<file path="config.mk">
export PLATFORM = asap7
export DESIGN_NAME = phase_scan_ctrl
export DESIGN_NICKNAME = d
export VERILOG_FILES = /design/src/rtl/phase_scan_ctrl.sv
export SDC_FILE = /design/constraint.sdc
export NUM_CORES = 1
export LEC_CHECK = 0
export ABC_AREA = 1
export ABC_CLOCK_PERIOD_IN_PS = 353
export BUFFER_PORTS_ARGS = -buffer_cell BUFx2_ASAP7_75t_R
export CORE_MARGIN = 1
export CORE_UTILIZATION = 55
export CORNER = BC
export DETAILED_ROUTE_END_ITERATION = 8
export GPL_TIMING_DRIVEN = 0
export PLACE_DENSITY = 0.8
export SLEW_MARGIN = 10
export SYNTH_ARGS = -nofsm -noshare
export SYNTH_HDL_FRONTEND = slang
export SYNTH_SLANG_ARGS = --single-unit
</file>
<file path="constraint.sdc">
# times in ps, capacitances in fF
create_clock -name i_clock -period 353 [get_ports i_clock]
set_input_delay 88.25 -clock i_clock [delete_from_list [all_inputs] [get_ports i_clock]]
set_output_delay 88.25 -clock i_clock [all_outputs]
set_load 5 [all_outputs]
</file>
<file path="src/rtl/phase_scan_ctrl.sv">
// phase_scan_ctrl: scans downsampler phases, measures BER per phase and locks onto the best one
module phase_scan_ctrl #(
    parameter int OV_SAMP   = 4,
    parameter int NB_PHASE  = 2,
    parameter int NB_WINDOW = 16,
    parameter int NB_ERR    = 16,
    parameter int SETTLE    = 16
) (
    input  logic                 i_clock,
    input  logic                 i_reset,
    input  logic                 i_enable,
    input  logic                 i_valid,
    input  logic                 i_err,
    input  logic [NB_WINDOW-1:0] i_window,
    output logic [NB_PHASE-1:0]  o_phase,
    output logic                 o_ber_rst,
    output logic                 o_busy,
    output logic                 o_locked,
    output logic [NB_ERR-1:0]    o_best_err
);
    localparam int NB_SET = $clog2(SETTLE + 1);

    typedef enum logic [2:0] {ST_IDLE, ST_SETTLE, ST_MEASURE, ST_NEXT, ST_LOCK} state_t;

    state_t               state;
    logic [NB_WINDOW-1:0] window;
    logic [NB_WINDOW-1:0] sym_cnt;
    logic [NB_WINDOW-1:0] sym_nxt;
    logic [NB_WINDOW-1:0] win_cap;
    logic [NB_ERR-1:0]    err_cnt;
    logic [NB_ERR-1:0]    err_nxt;
    logic [NB_ERR-1:0]    best_err;
    logic [NB_PHASE-1:0]  cur_phase;
    logic [NB_PHASE-1:0]  best_phase;
    logic [NB_SET-1:0]    settle_cnt;
    logic                 better;

    // next counter values, saturating error count, strict best compare, zero-window fixup
    always_comb begin
        sym_nxt = sym_cnt + 1'b1;
        err_nxt = (i_err && err_cnt != '1) ? err_cnt + 1'b1 : err_cnt;
        better  = err_cnt < best_err;
        win_cap = (i_window == '0) ? NB_WINDOW'(1) : i_window;
    end

    // scan FSM with registered outputs; abort on enable low beats every other transition
    always_ff @(posedge i_clock) begin
        o_ber_rst <= 1'b0;
        if (i_reset) begin
            state      <= ST_IDLE;
            window     <= '0;
            sym_cnt    <= '0;
            err_cnt    <= '0;
            best_err   <= '0;
            cur_phase  <= '0;
            best_phase <= '0;
            settle_cnt <= '0;
            o_phase    <= '0;
            o_busy     <= 1'b0;
            o_locked   <= 1'b0;
            o_best_err <= '0;
        end else if (state != ST_IDLE && !i_enable) begin
            state    <= ST_IDLE;
            o_phase  <= '0;
            o_busy   <= 1'b0;
            o_locked <= 1'b0;
        end else begin
            case (state)
                ST_IDLE: if (i_enable) begin
                    state      <= ST_SETTLE;
                    cur_phase  <= '0;
                    best_err   <= '1;
                    best_phase <= '0;
                    settle_cnt <= '0;
                    window     <= win_cap;
                    o_ber_rst  <= 1'b1;
                    o_busy     <= 1'b1;
                end
                ST_SETTLE: if (i_valid) begin
                    if (settle_cnt == NB_SET'(SETTLE - 1)) begin
                        state   <= ST_MEASURE;
                        err_cnt <= '0;
                        sym_cnt <= '0;
                    end else begin
                        settle_cnt <= settle_cnt + 1'b1;
                    end
                end
                ST_MEASURE: if (i_valid) begin
                    sym_cnt <= sym_nxt;
                    err_cnt <= err_nxt;
                    if (sym_nxt == window) state <= ST_NEXT;
                end
                ST_NEXT: begin
                    o_ber_rst <= 1'b1;
                    if (better) begin
                        best_err   <= err_cnt;
                        best_phase <= cur_phase;
                    end
                    if (cur_phase == NB_PHASE'(OV_SAMP - 1)) begin
                        state      <= ST_LOCK;
                        o_phase    <= better ? cur_phase : best_phase;
                        o_best_err <= better ? err_cnt : best_err;
                        o_locked   <= 1'b1;
                        o_busy     <= 1'b0;
                    end else begin
                        state      <= ST_SETTLE;
                        cur_phase  <= cur_phase + 1'b1;
                        o_phase    <= cur_phase + 1'b1;
                        settle_cnt <= '0;
                        window     <= win_cap;
                    end
                end
                default: state <= state;
            endcase
        end
    end
endmodule
</file>
==> results of run 1 <==
[synthesized netlist by cell type, drive strengths merged, types with 3 or more instances]
master and n:
BUF 33, NAND2 59, XNOR2 9, OA211 7
OR4 6, AO21 61, AND3 26, OAI21 39
DFFHQN 97, AO22 11, NOR2 84, AOI21 60
NAND3 7, XOR2 18, MAJ 5, AND2 31
AOI211 3, AO32 6, OA21 36, NOR3 8
INV 117
[metal layers]
metal	up-vias	share of wire
M4	33	0.069
M7	-	0
M1	2456	-
M3	255	0.53
M5	0	0.020
M2	3363	0.38
M6	0	0
[flip-flops by register name (all words and copies together) (netlist names)]
signal	flops
best_phase	2
o_phase	2
err_cnt	16
o_locked	1
best_err	16
o_best_err	16
cur_phase	2
state	3
o_busy	1
o_ber_rst	1
sym_cnt	16
window	16
settle_cnt	5
[layout make-up]
type | instances | area, µm²
clock buffers | 14 | 1.81
multi-input cells | 480 | 51.1
flip-flops and latches | 97 | 28.3
repair buffers | 40 | 2.92
plain buffers | 33 | 3.05
inverters | 117 | 5.23
well taps | 92 | 2.68
fillers | 807 | 61.1
clock inverters | 1 | 0.0729
[cells by family (layout without fill, tap and decap cells)]
| logic type | Yosys count | after routing | share of synthesized area |
|---|---|---|---|
| adder cells (fa/ha/maj) | 5 | 5 | 0.00749 |
| flip-flops | 97 | 97 | 0.323 |
| AO/OA/AOI/OAI | 224 | 224 | 0.276 |
| AND/OR/NAND/NOR | 224 | 224 | 0.250 |
| buffers and inverters | 150 | 205 | 0.0945 |
| XOR/XNOR | 27 | 27 | 0.0496 |
[worst min-delay path by stage]
stage | to | slack [ps] | depth (start not counted)
5_1_grt | window[0] | 43 | 1
2_1_floorplan | settle_cnt[1] | 39 | 1
3_5_place_dp | settle_cnt[1] | 41 | 1
3_3_place_gp | settle_cnt[1] | 41 | 1
4_1_cts | settle_cnt[1] | 41 | 1
6_report | settle_cnt[1] | 42 | 1
[worst max-delay path, cell delays in order, from the launching register on]
cell and delay, ps:
DFFHQNx1 50, INVx2 18, AND3x1 24, BUFx6f 17
NOR2x1 13, OR3x1 23, NOR2x1 15, AND2x2 23
INVx3 12, AND2x4 20, BUFx12f 17, AO21x2 21
NOR2x2 7
[metrics by stage]
step | total power, µW | hold WS, ps | instance area (µm²) | util | cells
after floorplan | 1210 | 39.5 | 87.6 | - | 727
after global placement | 1270 | 40.7 | 93.2 | 0.597 | 859
after global routing | 1590 | 43.3 | 95.1 | 0.609 | 874
final | 1540 | 41.6 | 95.1 | 0.609 | 874
after CTS | 1540 | 41.3 | 95.1 | 0.609 | 874
after detailed placement | 1290 | 40.6 | 93.2 | 0.597 | 859
[power groups by stage]
| stage | Combinational, µW | Clock [µW] | Sequential, µW |
|---|---|---|---|
| 2_1_floorplan | 617 | 0 | 593 |
| 3_3_place_gp | 675 | 0 | 599 |
| 3_5_place_dp | 687 | 0 | 601 |
| 4_1_cts | 690 | 269 | 583 |
| 5_1_grt | 720 | 281 | 587 |
| 6_report | 690 | 268 | 583 |
==> impl_metrics.yaml, run 1 <==
routing:
  m3_length_um: 860
  dr_wl_m4_um: 111
  ant_nets: 0
  wl_um: 1620
  vias: 6107
  drt_iter0_drc: 86
  drt_pass1_iterations: 3
  drc: 0
  m2_length_um: 614
  viasPerCell: 6.99
  wl_per_cell_um: 1.85
yosys:
  synth_fp_nets: 748
  async_reset_ff_frac: 0
  synth_cell_types: 36
  yosys_warnings: 1
  synthCells: 727
  synth-seq-area-share: 0.323
  yosysTopAreaCell: "DFFHQNx1"
  synth_top_area_frac: 0.323
  ys.flop_type: "DFFHQNx1"
  synth_area_per_cell_um2: 0.121
  ys_top_cells_by_area: "DFFHQNx1 32%, AOI21x1 8.0%, NOR2x1 7.5%"
  synth-seq-cells: 97
  syn_area_um2: 87.6
clock_network:
  cts_made_buffers: 9
  cts_setup_buffers: 0
  clock_latency_ps: 50
  cts_tree: "done"
  cts-resized-gates: 0
  clk_pin_slew_ps: 21
  htreeDepth: 3
  cts_hold_buffers: 0
  clk_path_buf_depth: 2
  cts.sinks: 97
  cts_root_buffer: "BUFx4"
placed_design:
  hpwl_um: 1290
  portBuffers: 40
  pre_cts_slack_ps: 72.6
  globalplace.congestion: 0.565
worst_setup_path:
  r2r_cells: 12
  cp-end-kind: "flip-flop"
  crit_type: "reg2reg"
  worstPathRequired_ps: 395
  reg2reg_slack_ps: 81
  cp_max_fo: 10
  r2r_start: "state[1]"
  setup.worst_path.start: "state[1]"
  start_kind: "flip-flop"
  rr_endpoint: "err_cnt[9]"
  endpoint: "err_cnt[9]"
  critPathArrivalTime_ps: 315
die:
  start_util: 0.561
  dieArea_um2: 214
  die_h_um: 14.6
  die_x_um: 14.6
  coreArea_um2: 156
  ios: 42
  num_rows: 46
sta:
  slew_viol_final: 0
  fmax_mhz: 3670
  clock_skew_ps: 3.48
  rsz0062_at_grt: "no"
  worst_pin_slew_ps: 55.7
  slew_headroom: 0.826
  fin_setup_tns_ps: 0
  timing.final.crit_share: 0.772
  min_period_ps: 272
  finalSetupViolCount: 0
  worst_slack_ps: 80.7
  hold_viol_final: 0
power:
  ir_worst_vdd_mv: 3.88
  p_sw_uw: 598
  power.density_nw_per_um2: 16200
  combinationalPowerShare: 0.448
  p_clk_frac: 0.174
  internal_power_uw: 944
  switching_share: 0.388
  leakage_uw: 0.0600
  seqPwrFrac: 0.378
final_layout:
  syn_to_final_growth_pct: 8.53
  diodes: 0
  layout_commonest_cell: "INVx1"
  final_nets: 799
  final_cell_mix: "111 x INVx1, 97 x DFFHQNx1, 75 x NOR2x1"
  drive_gt1_frac: 0.276
grt:
  m4_usage: 0.0186
  grt_use_total: 0.0951
  grt_most_used_layer: "M3"
  grt_overflow: 0
  grt_pass1_wl_um: 2630
  grtUsagem2: 0.207
  grt_pass1_vias: 5676
  grt_start_max_net_pins: 15
  use_m3: 0.208
min_path:
  hp-start: "settle_cnt[1]"
  hp-class: "reg2reg"
outcome:
  status: "complete, no violations"
run:
  maxCapViolCount: 0
Power figures use the tool's default switching activity.
==> run 2, diff against run 1 <==
Settings changed: ABC_CLOCK_PERIOD_IN_PS 353 to 270.
Clock period 353 ps to 270 ps, I/O delays scaled along.
==> run 2 against run 1 <==
Against the previous run:
- the flow now finishes with violations (negative setup slack)
- final area up 0.54%
- count of clock-buffer cells in the layout unchanged
- combinational power up 32%
- first-iteration DRC count up 10%
- non-clock buffer count up 5
- via count up 0.11%
- highest routed layer unchanged
- largest power group unchanged
==> impl_metrics.yaml, run 2 (synthesized netlist as in run 1, its figures left out) <==
power:
  internal_power_uw: 1240
  combinationalPowerShare: 0.450
  p_sw_uw: 785
  p_clk_frac: 0.173
  switching_share: 0.388
  leakage_uw: 0.0609
  seqPwrFrac: 0.376
  power.density_nw_per_um2: 21200
  ir_worst_vdd_mv: 5.11
placed_design:
  globalplace.congestion: 0.565
  hpwl_um: 1290
  portBuffers: 40
final_layout:
  final_cell_mix: "111 x INVx1, 94 x DFFHQNx1, 75 x NOR2x1"
  drive_gt1_frac: 0.287
  diodes: 0
  layout_commonest_cell: "INVx1"
  final_nets: 804
  syn_to_final_growth_pct: 9.12
worst_setup_path:
  crit_top_cell: "NOR2x2"
  cp_top_family: "simple AND/OR/NAND/NOR gates"
  critPathBufInv: 1
  start_kind: "flip-flop"
  critPathArrivalTime_ps: 312
  worstPathRequired_ps: 312
  crit_type: "reg2reg"
  cp_slowest_cell: "DFFHQNx2"
  cp_max_fo: 10
  cp_slowest_stage_delay_ps: 53
  worstPathCellList: "NOR2x2 -> AND2x4 -> NAND2x2 -> NOR2x2 -> NAND2x2 -> NOR2x2 -> NAND2x2 -> NOR2x2 -> NAND2x2 -> OAI21x1 -> AND2x4 -> BUFx12f -> AO21x2 -> NOR2x2"
  cp-end-kind: "flip-flop"
min_path:
  hp-class: "in2reg"
routing:
  wl_per_cell_um: 1.86
  wl_um: 1640
  top_layer: "M5"
  vias: 6114
  viasPerCell: 6.96
  m2_length_um: 622
  drt_pass1_iterations: 3
  drc: 0
  dr_wl_m4_um: 106
  drt_iter0_drc: 95
  ant_nets: 0
  m3_length_um: 874
sta:
  timing.final.crit_share: 1.00
  fin_setup_tns_ps: -0.447
  worst_pin_slew_ps: 55.6
  rsz0062_at_grt: "yes"
  slew_viol_final: 0
  min_period_ps: 270
  fin_hold_ws_ps: 31.1
  clock_skew_ps: 3.90
  hold_viol_final: 0
  finalSetupViolCount: 1
  fmax_mhz: 3700
  slew_headroom: 0.826
  worst_slack_ps: -0.447
grt:
  grt_overflow: 0
  grt_pass1_vias: 5676
  grt_start_max_net_pins: 15
  grt_pass1_wl_um: 2630
  grt_use_total: 0.0951
die:
  coreArea_um2: 156
  num_rows: 46
  dieArea_um2: 214
  die_x_um: 14.6
  die_h_um: 14.6
  ios: 42
  start_util: 0.561
clock_network:
  clk_pin_slew_ps: 22
  cts_made_buffers: 9
  cts_hold_buffers: 0
  cts_root_buffer: "BUFx4"
  cts.sinks: 97
  cts_tree: "done"
  clk_path_buf_depth: 2
  clock_latency_ps: 50
  htreeDepth: 3
run:
  maxCapViolCount: 0
outcome:
  status: "finished, violations left"
  violations: "negative setup slack"
-- run 2: changes by cell type in the layout (fill, tap and decap cells not counted), sizes merged --
cell | before | now
BUF | 87 | 92
-- run 2: routing by layer --
| layer | vias up | global-route usage |
|---|---|---|
| M7 | - | 0 |
| M4 | 34 | 0.0186 |
| M3 | 255 | 0.208 |
| M1 | 2466 | - |
| M5 | 0 | 0.0244 |
| M2 | 3359 | 0.207 |
| M6 | 0 | 0 |
-- run 2: final timing paths --
check / startpoint / to / slack, ps / cells past startpoint
worst min register to register: settle_cnt[1] / settle_cnt[1] / 42 / 1
worst min-delay path: i_window[1] / window[1] / 31 / 2
worst max-delay path: err_cnt[1] / err_cnt[9] / -0.4 / 14
worst max register to register: err_cnt[1] / err_cnt[9] / -0.4 / 14
-- run 2: metrics by stage --
stage | instance area (µm²) | total power [µW] | setup slack [ps] | util | instances
2_1_floorplan | 87.6 | 1580 | 14.2 | - | 727
3_3_place_gp | 93.2 | 1670 | 1.62 | 0.597 | 859
3_5_place_dp | 93.2 | 1680 | -2.07 | 0.597 | 859
4_1_cts | 95.1 | 2020 | 0.738 | 0.609 | 874
5_1_grt | 95.6 | 2080 | -7.07 | 0.612 | 879
6_report | 95.6 | 2030 | -0.447 | 0.612 | 879
-- run 2: cell type report --
class / count / area, µm²
plain buffers: 33 / 3.05
inverters: 117 / 5.23
clock buffers: 14 / 1.81
multi-input cells: 480 / 51.1
flip-flops and latches: 97 / 28.3
repair buffers: 45 / 3.35
fillers: 815 / 60.6
well taps: 92 / 2.68
clock inverters: 1 / 0.0729
-- run 2: power groups by stage --
stage / Sequential (µW) / Combinational (µW) / Clock [µW]
finish: 762 / 912 / 351
global route: 767 / 950 / 367
CTS: 763 / 902 / 352
detailed placement: 785 / 899 / 0
global placement: 783 / 883 / 0
floorplan: 776 / 807 / 0
-- run 2: repair_timing --
item	4_1_cts	5_1_grt
setup endpoints to repair	0	15
setup buffers	0	5
gates resized for setup	0	5
